File: config.mk
export PLATFORM = asap7
export DESIGN_NAME = program_counter_flat
export DESIGN_NICKNAME = d
export VERILOG_FILES = /design/src/rtl/program_counter_if.sv /design/src/rtl/program_counter.sv /design/src/flat_wrapper.sv
export SDC_FILE = /design/constraint.sdc
export NUM_CORES = 1
export LEC_CHECK = 0
export ABC_AREA = 1
export BUFFER_PORTS_ARGS = -buffer_cell BUFx2_ASAP7_75t_R
export CORE_AREA = 2 2 6.2 6.4
export CORNER = BC
export CTS_CLUSTER_DIAMETER = 50
export DETAILED_ROUTE_END_ITERATION = 8
export DIE_AREA = 0 0 8.2 8.4
export PLACE_DENSITY = 0.76
export SLEW_MARGIN = 10
export SYNTH_ARGS = -nofsm -noshare
export SYNTH_HDL_FRONTEND = slang
export SYNTH_SLANG_ARGS = --single-unit
File: constraint.sdc
# times in ps, capacitances in fF
create_clock -name clk -period 180 [get_ports clk]
set_input_delay 9 -clock clk [delete_from_list [all_inputs] [get_ports clk]]
set_output_delay 9 -clock clk [all_outputs]
set_load 0.5 [all_outputs]
File: src/rtl/program_counter_if.sv
// Bus-side signal bundle for the program counter: control, flags, shared bus and status.
interface program_counter_if #(
  parameter int unsigned ADDR_WIDTH = 4
);
  logic                  count_enable;
  logic                  jump;
  logic                  jump_carry;
  logic                  jump_zero;
  logic                  carry_flag;
  logic                  zero_flag;
  logic                  halt;
  logic                  write_to_bus;
  logic [7:0]            bus_in;
  logic [7:0]            bus_out;
  logic [ADDR_WIDTH-1:0] value;
  logic                  halted;
  logic                  wrapped;

  modport master (
    output count_enable, jump, jump_carry, jump_zero, carry_flag, zero_flag,
           halt, write_to_bus, bus_in,
    input  bus_out, value, halted, wrapped
  );

  modport slave (
    input  count_enable, jump, jump_carry, jump_zero, carry_flag, zero_flag,
           halt, write_to_bus, bus_in,
    output bus_out, value, halted, wrapped
  );
endinterface

File: src/rtl/program_counter.sv
// Fetch-address counter: increments, loads jump targets from the shared bus,
// freezes on a sticky halt, and drives its address onto the OR-bus when enabled.
module program_counter #(
  parameter int unsigned ADDR_WIDTH = 4
) (
  input  logic                   clk,
  input  logic                   rst,
  program_counter_if.slave       pc
);

  typedef enum logic {
    RUN  = 1'b0,
    HALT = 1'b1
  } state_t;

  state_t                state_q, state_d;
  logic [ADDR_WIDTH-1:0] value_q, value_d;
  logic                  wrapped_q, wrapped_d;
  logic                  take;
  logic [7:0]            value_ext;

  assign take = pc.jump
              | (pc.jump_carry & pc.carry_flag)
              | (pc.jump_zero  & pc.zero_flag);

  always_comb begin
    state_d   = state_q;
    value_d   = value_q;
    wrapped_d = 1'b0;
    case (state_q)
      RUN: begin
        // halt wins over any jump/count requested in the same cycle
        if (pc.halt) begin
          state_d = HALT;
        end else if (take) begin
          value_d = pc.bus_in[ADDR_WIDTH-1:0];
        end else if (pc.count_enable) begin
          value_d   = value_q + 1'b1;
          wrapped_d = &value_q;
        end
      end
      HALT: begin
        state_d = HALT;
      end
      default: begin
        state_d = RUN;
      end
    endcase
  end

  always_ff @(posedge clk) begin
    if (rst) begin
      state_q   <= RUN;
      value_q   <= '0;
      wrapped_q <= 1'b0;
    end else begin
      state_q   <= state_d;
      value_q   <= value_d;
      wrapped_q <= wrapped_d;
    end
  end

  // Zero-extend through a variable so ADDR_WIDTH=8 needs no zero-width fill.
  always_comb begin
    value_ext                 = '0;
    value_ext[ADDR_WIDTH-1:0] = value_q;
  end

  assign pc.bus_out = pc.write_to_bus ? value_ext : '0;
  assign pc.value   = value_q;
  assign pc.halted  = (state_q == HALT);
  assign pc.wrapped = wrapped_q;

endmodule

File: src/flat_wrapper.sv
// flat-port wrapper written by rule: the top's interface ports become plain ports
module program_counter_flat 
#(
  parameter int unsigned ADDR_WIDTH = 4
)
  (clk, rst, pc_count_enable, pc_jump, pc_jump_carry, pc_jump_zero, pc_carry_flag, pc_zero_flag, pc_halt, pc_write_to_bus, pc_bus_in, pc_bus_out, pc_value, pc_halted, pc_wrapped);
  program_counter_if #(.ADDR_WIDTH(ADDR_WIDTH)) pc_i ();
  input  logic clk;
  input  logic rst;
  input wire logic [$bits(pc_i.count_enable)-1:0] pc_count_enable;
  input wire logic [$bits(pc_i.jump)-1:0] pc_jump;
  input wire logic [$bits(pc_i.jump_carry)-1:0] pc_jump_carry;
  input wire logic [$bits(pc_i.jump_zero)-1:0] pc_jump_zero;
  input wire logic [$bits(pc_i.carry_flag)-1:0] pc_carry_flag;
  input wire logic [$bits(pc_i.zero_flag)-1:0] pc_zero_flag;
  input wire logic [$bits(pc_i.halt)-1:0] pc_halt;
  input wire logic [$bits(pc_i.write_to_bus)-1:0] pc_write_to_bus;
  input wire logic [$bits(pc_i.bus_in)-1:0] pc_bus_in;
  output wire logic [$bits(pc_i.bus_out)-1:0] pc_bus_out;
  output wire logic [$bits(pc_i.value)-1:0] pc_value;
  output wire logic [$bits(pc_i.halted)-1:0] pc_halted;
  output wire logic [$bits(pc_i.wrapped)-1:0] pc_wrapped;
  assign pc_i.count_enable = pc_count_enable;
  assign pc_i.jump = pc_jump;
  assign pc_i.jump_carry = pc_jump_carry;
  assign pc_i.jump_zero = pc_jump_zero;
  assign pc_i.carry_flag = pc_carry_flag;
  assign pc_i.zero_flag = pc_zero_flag;
  assign pc_i.halt = pc_halt;
  assign pc_i.write_to_bus = pc_write_to_bus;
  assign pc_i.bus_in = pc_bus_in;
  assign pc_bus_out = pc_i.bus_out;
  assign pc_value = pc_i.value;
  assign pc_halted = pc_i.halted;
  assign pc_wrapped = pc_i.wrapped;
  program_counter #(.ADDR_WIDTH(ADDR_WIDTH)) u_core (.clk(clk), .rst(rst), .pc(pc_i));
endmodule
Yosys cells after proc, flatten, opt, wreduce, memory -nomap -nowiden:

Cells that the tools add are included.

* add/sub/neg operators: 1
* mux-type cells: 5
* bitwise logic cells: 7
* reductions and logical operators: 4

Operators with widths (count)
* 4-bit 2-to-1 mux: 3
* 5-bit OR reduction: 1
* 4-bit by 1-bit adder with 4-bit output, second input constant: 1
* 4-bit AND reduction: 1
* 1-bit inverter: 3
* 3-bit AND reduction: 1
* 1-bit bitwise AND: 2
* 1-bit OR: 2
* 1-bit one-hot mux with 2 select lines: 1
* 2-bit nonzero test: 1
* 1-bit 2-to-1 mux: 1

* register bits after elaboration: 6
* input port bits: 18
* output and inout bits: 14

Longest topological paths before layout:

Gate-level depths: netlist of run 1.

* word-level depth: 5
* gate-level depth with buffers: 7

Worst setup path before layout of run 1:

OpenSTA, ideal clock, no wires.

* path kind: register to register
* start: reg u_core.state_q (netlist: u_core.pc.halted)
* end: reg u_core.value_q[2] (netlist: u_core.pc.value[2])
* library setup time: 15.2 ps
* arrival time: 119.5 ps
* path slack: 45.3 ps
* stages on the path, launching flop included: 6
* period minus slack after synthesis: 134.7 ps
* path through: DFFHQNx1 NAND2x1 NOR2x1 NOR2x2 NOR2x1 NOR2x2

* longest elaborated chain between the ends: 2

RTL lines
* start: declaration: RTL line program_counter.sv:16 `state_t state_q, state_d;`
* start signal: assignment: RTL line program_counter.sv:57 `state_q <= state_d;`
* 1-bit inverter (no line)
* 3-bit AND reduction (no line)
* end signal: assignment: RTL line program_counter.sv:58 `value_q <= value_d;`
* end: declaration: RTL line program_counter.sv:17 `logic [ADDR_WIDTH-1:0] value_q, value_d;`

No other way between the ends.
A chain may end at the register's enable or synchronous reset.

Final worst setup path of run 1:

Same ends and word-level chain as after synthesis.

==> summary.txt, run 1 <==
CTS
  – Clock-pin slew on the worst setup and hold paths: 9 ps
  – Post-cts sizing count: 0
  – Clock buffer depth: 2
  – CTS Buf Count: 3
  – CTS tree: done
  – H-Tree Depth: 1
  – Clock root buffer: BUFx2
  – Sink Count: 6
  – Clock latency on the worst-skew pair: 26 ps

Layout
  – Fin cells: 124
  – Share of cells above drive strength 1: 40.4%
  – Fin util: 59.6%
  – Storage cell area: 1.75 um2
  – Final instance area: 9.90 um2
  – Filler cells: 120
  – Synth-to-layout area growth: 37.2%
  – Final nets: 114
  – Area of the multi-input gates: 4.21 um2
  – Ant diodes: 0

Timing
  – Max_slew headroom: 87.8%
  – Crit share post-route: 76.2%
  – Final Hold Slack: 3.22 ps
  – Final setup viols: 0
  – Worst Clk Skew: 0.487 ps
  – RSZ-0062 raised after global routing: no
  – Count of final hold-check violations: 0
  – Tmin final: 137 ps
  – Fmax: 7290 MHz
  – Final max-slew violation count: 0
  – Setup TNS Final: 0 ps
  – Worst Tran Pin Value: 39.0 ps
  – Setup ws final: 42.9 ps

Critical path
  – Reg-to-reg startpoint: u_core.pc.halted
  – Max Fanout on Critical Path: 5
  – R2R setup slack: 43 ps
  – Critical path required time: 198 ps
  – Crit path max-delay family: simple AND/OR/NAND/NOR gates
  – FF-to-FF End: u_core.pc.value[2]
  – CP Launch Type: register
  – Critical path type: reg2reg
  – Crit path buffers/inverters: 0
  – Critical Path End Type: register
  – Crit path arrival time: 156 ps
  – Highest cell delay on the worst timing path: 39 ps
  – R2R depth: 5
  – Crit-path slowest cell: DFFHQNx1
  – Crit path cell chain: NAND2x1 > NOR2x1 > NOR2x2 > NOR2x1 > NOR2x2

Pwr
  – Leak: 5.03 nW
  – PwrDens: 15700 nW/um2
  – Maximum vdd ir drop: 3.35 mV
  – Final Power: 0.155 mW

Place
  – I/O Buffers: 23
  – Placed insts: 120
  – Cell Area, Placed: 9.61 um2
  – Pre-CTS setup slack: 38.8 ps
  – Final HPWL DP: 140 um
  – Placer Congestion: 0.474

Synth
  – Syn Inst Count: 68
  – YS warnings: 1
  – Post-synthesis cell area: 7.22 um2
  – Register area share after synthesis: 24.2%
  – Flops & latches, synth: 6
  – Syn Area/Cell: 0.106 um2
  – Yosys cell types: 17

Job
  – Total of max-cap violations: 0

Route
  – DR pass1 iterations: 3
  – Drt drc: 0
  – WL final: 148 um
  – M3 wire len: 51 um
  – DRT iter0 DRCs: 12
  – Vias/cell: 4.24
  – Vias: 526
  – Post-DRT Antenna Nets: 0
  – Routed len/inst: 1.19 um
  – Max layer used: M5
  – M2 wire length: 60 um
  – M4 WL post-DR: 23 um

Floorplan
  – Initial core utilization: 43.4%
  – Die height: 8.40 um
  – Row cnt: 15
  – Die width: 8.20 um
  – I/O pin cnt: 32
  – DIE AREA: 68.9 um2
  – Core area: 16.6 um2

Hold path
  – Hold Path Depth: 3
  – Hold EP: u_core.pc.value[0]
  – Hold Path Class: in2reg
  – Hold_sp: rst

Global routing
  – Largest net degree at the start of global routing: 6
  – Total GRT Usage: 3.01%
  – First-pass GRT wire length: 257 um
  – Vias in the first global route: 555
  – Overflow after GRT: 0

Run status
  – Status: finished, final reports clean
-- synth_stat cells --
library cell / n / area share [%]
AOI21x1: 9 / 15
INVx1: 15 / 9.1
INVx3: 2 / 2.0
DFFHQNx1: 6 / 24
NOR3x1: 1 / 2.2
AND4x1: 1 / 1.4
NAND2x1: 7 / 8.5
BUFx2: 4 / 4.0
AOI211x1: 1 / 2.4
TIELOx1: 1 / 0.61
XOR2x2: 1 / 2.2
NOR2x1: 9 / 11
NOR2x2: 4 / 8.1
OAI21x1: 3 / 4.8
AND2x2: 1 / 1.2
INVx2: 2 / 1.6
NAND2x2: 1 / 2.0
-- cell usage in the layout, fill, tap and decap left out --
cell type,instances
BUFx2,27
INVx1,15
NOR2x1,9
AOI21x1,9
NAND2x1,7
DFFHQNx1,6
NOR2x2,4
TIELOx1,4
OAI21x1,3
INVx3,2
INVx2,2
NAND2x2,1
NOR3x1,1
AOI211x1,1
XOR2x2,1
AND2x2,1
AND4x1,1
-- where the power goes --
part,internal [mW],leakage (nW),switching [mW],total (mW)
combinational,0.0233,3.93,0.0309,0.0542
clock,0.0221,0.130,0.0183,0.0404
sequential,0.0558,0.967,0.00460,0.0604
-- logic make-up (layout without fill, tap and decap cells) --
| family | count (synthesis) | in the layout | share of synthesized area (%) |
|---|---|---|---|
| XOR/XNOR | 1 | 1 | 2.22 |
| buffers and inverters | 23 | 46 | 16.8 |
| flip-flops | 6 | 6 | 24.2 |
| AND/OR/NAND/NOR | 24 | 24 | 34.3 |
| AO/OA/AOI/OAI | 13 | 13 | 21.8 |
| other | 1 | 4 | 0.606 |
-- registers in the layout (all words and copies together) (netlist names) --
name	cells
u_core.pc.halted	1
u_core.pc.value	4
u_core.pc.wrapped	1
-- worst min-delay path, delay by kind of cell --
| family | cells | cell delay [ps] |
|---|---|---|
| AO/OA/AOI/OAI | 1 | 7 |
| buffers and inverters | 2 | 24 |
-- cell type report --
cell class                 count  area share [%]
clock buffer                   3            2.21
inverter                      19            9.28
multi-input combinational     38            42.6
sequential                     6            17.7
tap                           30            8.84
tie                            4            1.77
timing repair buffer          24            17.7
-- routing by layer --
| layer | global-route usage, % | up-vias |
|---|---|---|
| M2 | 5.76 | 237 |
| M3 | 4.59 | 33 |
| M6 | 0 | 0 |
| M7 | 0 | - |
| M5 | 2.51 | 0 |
| M1 | - | 245 |
| M4 | 2.24 | 11 |
-- timing repair --
| item | 4_1_cts | 5_1_grt |
|---|---|---|
| hold endpoints to repair | 1 | 0 |
| hold buffers | 1 | 0 |
| setup buffers | 0 | 0 |
-- worst max path at each step --
| stage | end | cells past startpoint | from |
|---|---|---|---|
| after floorplan | u_core.pc.value[2] | 5 | u_core.pc.halted |
| after global placement | u_core.pc.value[2] | 5 | u_core.pc.halted |
| after detailed placement | u_core.pc.value[2] | 5 | u_core.pc.halted |
| after CTS | u_core.pc.value[2] | 5 | u_core.pc.halted |
| after global routing | u_core.pc.value[2] | 5 | u_core.pc.halted |
| final | u_core.pc.value[2] | 5 | u_core.pc.halted |
No activity file was read; power rests on OpenSTA's default activity.
==> run 2, diff against run 1 <==
==> constraint.sdc (replaced) <==
# times in ps, capacitances in fF
create_clock -name clk -period 140 [get_ports clk]
set_input_delay 7 -clock clk [delete_from_list [all_inputs] [get_ports clk]]
set_output_delay 7 -clock clk [all_outputs]
set_load 0.5 [all_outputs]
==> summary.txt, run 2 (synthesis results as in run 1) <==
Critical path
  – FF-to-FF End: u_core.pc.value[2]
  – Critical path required time: 158 ps
  – Reg-to-reg startpoint: u_core.pc.halted
  – Max Fanout on Critical Path: 5
  – R2R depth: 6
  – Critical path type: reg2reg
  – Crit path arrival time: 153 ps
  – CP Launch Type: register
  – R2R setup slack: 6 ps
  – Critical Path End Type: register

Global routing
  – Grt M2 use: 6.02%
  – GRT Max-Usage Layer: M2
  – Vias in the first global route: 582
  – Largest net degree at the start of global routing: 6
  – Total GRT Usage: 3.18%
  – Overflow after GRT: 0
  – GR Util M3: 5.14%
  – First-pass GRT wire length: 273 um
  – M4 Usage GRT: 2.30%

Layout
  – Ant diodes: 0
  – Area of the multi-input gates: 4.27 um2
  – Final nets: 118
  – Filler cells: 112
  – Max reg flops: 4
  – Share of cells above drive strength 1: 43.9%
  – Most frequent cells in the layout: BUFx2 (27), INVx1 (15), AOI21x1 (9)
  – Storage cell area: 1.75 um2
  – Final instance area: 10.3 um2
  – Most common cell after layout, fill and taps aside: BUFx2
  – Synth-to-layout area growth: 42.8%

Timing
  – Worst Tran Pin Value: 39.2 ps
  – Count of final hold-check violations: 0
  – Final setup viols: 0
  – Final max-slew violation count: 0
  – Setup TNS Final: 0 ps
  – Max_slew headroom: 87.7%
  – Crit share post-route: 96.0%
  – Worst Clk Skew: 0.495 ps
  – Fmax: 7440 MHz
  – RSZ-0062 raised after global routing: no
  – Tmin final: 134 ps

Floorplan
  – I/O pin cnt: 32
  – Row cnt: 15
  – Die width: 8.20 um
  – Die height: 8.40 um
  – DIE AREA: 68.9 um2
  – Core area: 16.6 um2
  – Initial core utilization: 43.4%

Pwr
  – PwrDens: 19900 nW/um2
  – Combinational Power Share: 38.3%
  – Switching Fraction: 34.3%
  – Sequential power share: 36.7%
  – P_sw: 0.0704 mW
  – Int Pwr: 0.135 mW
  – Maximum vdd ir drop: 4.39 mV
  – Leak: 5.46 nW
  – Clk pwr share: 25.0%

CTS
  – Clock root buffer: BUFx2
  – H-Tree Depth: 1
  – Clock latency on the worst-skew pair: 26 ps
  – Setup Buffers After CTS: 0
  – CTS tree: done
  – Sink Count: 6
  – CTS Buf Count: 3
  – Clock buffer depth: 2
  – Clock-pin slew on the worst setup and hold paths: 9 ps

Place
  – Placer Congestion: 0.478
  – I/O Buffers: 23
  – Cell Area, Placed: 9.96 um2
  – Final HPWL DP: 146 um

Hold path
  – Hold Path Depth: 3
  – Hold_sp: rst
  – Hold Path Class: in2reg
  – Hold EP: u_core.pc.value[0]

Route
  – Vias/cell: 4.41
  – Vias: 565
  – WL final: 160 um
  – DR pass1 iterations: 3
  – Drt drc: 0
  – DRT iter0 DRCs: 14
  – Post-DRT Antenna Nets: 0
  – Routed len/inst: 1.25 um

Run status
  – Status: finished, final reports clean

Job
  – Total of max-cap violations: 0
-- run 2: changes by cell type in the layout (fill, tap and decap cells not counted), sizes merged --
| cell | delta |
|---|---|
| BUF | +4 |
-- run 2: power groups by stage --
stage / Clock [mW] / Sequential (mW) / Combinational (mW)
after CTS: 0.0521 / 0.0754 / 0.0789
after detailed placement: 0 / 0.0770 / 0.0780
final: 0.0514 / 0.0754 / 0.0786
after floorplan: 0 / 0.0787 / 0.0508
after global routing: 0.0553 / 0.0757 / 0.0834
after global placement: 0 / 0.0769 / 0.0772
-- run 2: final cells by class --
class | instances | share of cell area [%]
Tie cell | 4 | 1.70
Timing Repair Buffer | 28 | 20.4
Sequential cell | 6 | 17.0
Tap cell | 30 | 8.49
Inverter | 19 | 8.91
Clock buffer | 3 | 2.12
Multi-Input combinational cell | 38 | 41.4
-- run 2: worst max-delay path by stage --
| stage | startpoint | slack (ps) | depth (start not counted) | endpoint |
|---|---|---|---|---|
| global route | u_core.pc.halted | 0.8 | 6 | u_core.pc.value[2] |
| detailed placement | u_core.pc.halted | -1 | 6 | u_core.pc.value[2] |
| global placement | u_core.pc.halted | -0.7 | 5 | u_core.pc.value[2] |
| floorplan | u_core.pc.halted | 5 | 5 | u_core.pc.value[2] |
| CTS | u_core.pc.halted | 3 | 6 | u_core.pc.value[2] |
| finish | u_core.pc.halted | 6 | 6 | u_core.pc.value[2] |
-- run 2: metal layers --
layer  wire [um]  up-vias
M7             0        -
M6             0        0
M5            13        0
M4            24       11
M3            59       33
M2            62      268
M1             -      253
-- run 2: critical path: stages, from the launching register on --
cell and delay [ps]:
DFFHQNx1 40, NAND2x1 16, AOI21x1 21, NOR2x2 19
AOI21x1 14, INVx2 8, NOR2x2 6
-- run 2: per-stage QoR --
stage | hold WS, ps | total power, mW | setup WS [ps] | instances | util (%)
3_3_place_gp | 18.1 | 0.154 | -0.723 | 124 | 59.9
2_1_floorplan | 2.26 | 0.130 | 5.31 | 71 | -
5_1_grt | 1.74 | 0.214 | 0.803 | 128 | 62.0
4_1_cts | 1.09 | 0.206 | 2.72 | 128 | 61.7
3_5_place_dp | 18.3 | 0.155 | -1.39 | 124 | 59.9
6_report | 1.37 | 0.205 | 5.58 | 128 | 62.0
-- run 2: repair_timing --
action,in CTS,in global routing
setup endpoints to repair,0,1
endpoints found under the hold margin,2,0
hold buffers,1,0
gates resized for setup,0,1
==> run 3, diff against run 2 <==
--- a/config.mk
+++ b/config.mk
@@ -6,13 +6,12 @@
 export NUM_CORES = 1
 export LEC_CHECK = 0
 export ABC_AREA = 1
-export BUFFER_PORTS_ARGS = -buffer_cell BUFx2_ASAP7_75t_R
-export CORE_AREA = 2 2 6.2 6.4
+export CORE_AREA = 2 2 6.1 6.3
 export CORNER = BC
 export CTS_CLUSTER_DIAMETER = 50
 export DETAILED_ROUTE_END_ITERATION = 8
-export DIE_AREA = 0 0 8.2 8.4
-export PLACE_DENSITY = 0.76
+export DIE_AREA = 0 0 8.1 8.3
+export DONT_BUFFER_PORTS = 1
 export SLEW_MARGIN = 10
 export SYNTH_ARGS = -nofsm -noshare
 export SYNTH_HDL_FRONTEND = slang
==> summary.txt, run 3 (synthesis results as in run 1) <==
Critical path
  – Crit path cell chain: NAND2x1 > AOI21x1 > NOR2x2 > AOI21x1 > INVx2 > NOR2x2
  – Max Fanout on Critical Path: 5
  – Reg-to-reg startpoint: u_core.pc.halted
  – Crit path buffers/inverters: 1
  – FF-to-FF End: u_core.pc.value[2]
  – R2R setup slack: 9 ps
  – Crit path arrival time: 149 ps
  – Critical path required time: 158 ps
  – R2R depth: 6
  – Crit path max-delay family: simple AND/OR/NAND/NOR gates
  – Critical Path End Type: register
  – Critical path type: reg2reg
  – Crit-path slowest cell: DFFHQNx1
  – CP Launch Type: register
  – Highest cell delay on the worst timing path: 40 ps

Layout
  – Max reg flops: 4
  – Filler cells: 93
  – Final nets: 101
  – Most common cell after layout, fill and taps aside: INVx1
  – Fin cells: 111
  – Storage cell area: 1.75 um2
  – Area of the multi-input gates: 4.21 um2
  – Ant diodes: 0
  – Share of cells above drive strength 1: 30.9%
  – Most frequent cells in the layout: INVx1 (15), NOR2x1 (9), AOI21x1 (9)
  – Synth-to-layout area growth: 25.3%

Floorplan
  – I/O pin cnt: 32
  – DIE AREA: 67.2 um2
  – Die width: 8.10 um
  – Core area: 16.2 um2
  – Die height: 8.30 um
  – Row cnt: 15
  – Initial core utilization: 44.6%

Route
  – Post-DRT Antenna Nets: 0
  – Vias/cell: 4.32
  – DR pass1 iterations: 2
  – M3 wire len: 49 um
  – Vias: 480
  – DRT iter0 DRCs: 2
  – M2 wire length: 53 um
  – M4 WL post-DR: 27 um
  – Routed len/inst: 1.32 um
  – Drt drc: 0
  – WL final: 146 um

Pwr
  – Leak: 4.63 nW
  – P_sw: 0.0659 mW
  – Sequential power share: 39.2%
  – Combinational Power Share: 34.2%
  – Int Pwr: 0.127 mW
  – Maximum vdd ir drop: 4.76 mV
  – PwrDens: 21300 nW/um2
  – Switching Fraction: 34.2%
  – Clk pwr share: 26.6%

CTS
  – H-Tree Depth: 1
  – Clock latency on the worst-skew pair: 26 ps
  – Clock root buffer: BUFx2
  – Clock buffer depth: 2
  – Clock-pin slew on the worst setup and hold paths: 9 ps
  – Post-cts sizing count: 0
  – CTS tree: done
  – Sink Count: 6
  – CTS Buf Count: 3
  – Setup Buffers After CTS: 0

Global routing
  – Overflow after GRT: 0
  – Total GRT Usage: 2.88%
  – Largest net degree at the start of global routing: 6
  – Vias in the first global route: 497
  – First-pass GRT wire length: 239 um

Timing
  – Tmin final: 131 ps
  – Setup TNS Final: 0 ps
  – RSZ-0062 raised after global routing: no
  – Final Hold Slack: 0.139 ps
  – Worst Clk Skew: 1.20 ps
  – Max_slew headroom: 87.8%
  – Worst Tran Pin Value: 38.9 ps
  – Count of final hold-check violations: 0
  – Crit share post-route: 93.9%
  – Final setup viols: 0
  – Final max-slew violation count: 0
  – Fmax: 7610 MHz

Hold path
  – Hold_sp: pc_bus_in[1]
  – Hold Path Depth: 4
  – Hold Path Class: in2reg
  – Hold EP: u_core.pc.value[1]

Run status
  – Status: finished, final reports clean

Place
  – I/O Buffers: 0
  – Final HPWL DP: 138 um
  – Placed insts: 103
  – Placer Congestion: 0.484

Job
  – Total of max-cap violations: 0
run 3: cell count changes in the layout (fill, tap and decap cells not counted):
cell    previous run  this run
BUFx2             27         8
BUFx3              4         6
NOR2x1             8         9
NOR2x2             5         4
run 3: worst reg2reg max path, stage by stage, from the launching register on:
cell and delay, ps:
DFFHQNx1 40, NAND2x1 14, AOI21x1 20, NOR2x2 20, AOI21x1 14, INVx2 8
NOR2x2 6
run 3: cell type report:
class                   count  area share (%)
inverters                  19            10.2
flip-flops and latches      6            19.4
multi-input cells          38            46.6
clock buffers               3            2.42
repair buffers             11            9.84
well taps                  30            9.68
tie cells                   4            1.94
run 3: what timing repair did:
action / in CTS / in global routing
hold buffers: 5 / 1
hold endpoints to repair: 6 / 1
endpoints found under the setup margin: 0 / 1
run 3: layer usage:
metal  track usage [%]  vias to the layer above  part of all wire (%)
M6                   0                        0                     0
M1                   -                      219                     -
M2                5.43                      220                    36
M4                2.16                       11                    18
M5                2.61                        0                    11
M3                4.32                       30                    34
M7                   0                        -                     0
run 3: metrics by stage:
step                instance area [um2]  setup slack, ps  total power [mW]  utilization (%)
global route                       9.04             2.32             0.201             55.9
global placement                   8.46             3.67             0.140             52.3
floorplan                          7.35             5.31             0.130                -
CTS                                9.04             2.99             0.195             55.9
finish                             9.04             8.60             0.193             55.9
detailed placement                 8.46             3.03             0.140             52.3
run 3: power groups by stage:
stage / combinational (mW) / clock (mW) / sequential [mW]
2_1_floorplan: 0.0508 / 0 / 0.0787
3_3_place_gp: 0.0627 / 0 / 0.0771
3_5_place_dp: 0.0629 / 0 / 0.0771
4_1_cts: 0.0674 / 0.0516 / 0.0756
5_1_grt: 0.0700 / 0.0552 / 0.0759
6_report: 0.0660 / 0.0512 / 0.0755
run 3: worst max path at each step:
stage                startpoint                 end  slack, ps  cells past startpoint
2_1_floorplan  u_core.pc.halted  u_core.pc.value[2]          5                      5
3_3_place_gp   u_core.pc.halted  u_core.pc.value[2]          4                      5
3_5_place_dp   u_core.pc.halted  u_core.pc.value[2]          3                      5
4_1_cts        u_core.pc.halted  u_core.pc.value[0]          3                      6
5_1_grt        u_core.pc.halted  u_core.pc.value[2]          2                      6
6_report       u_core.pc.halted  u_core.pc.value[2]          9                      6
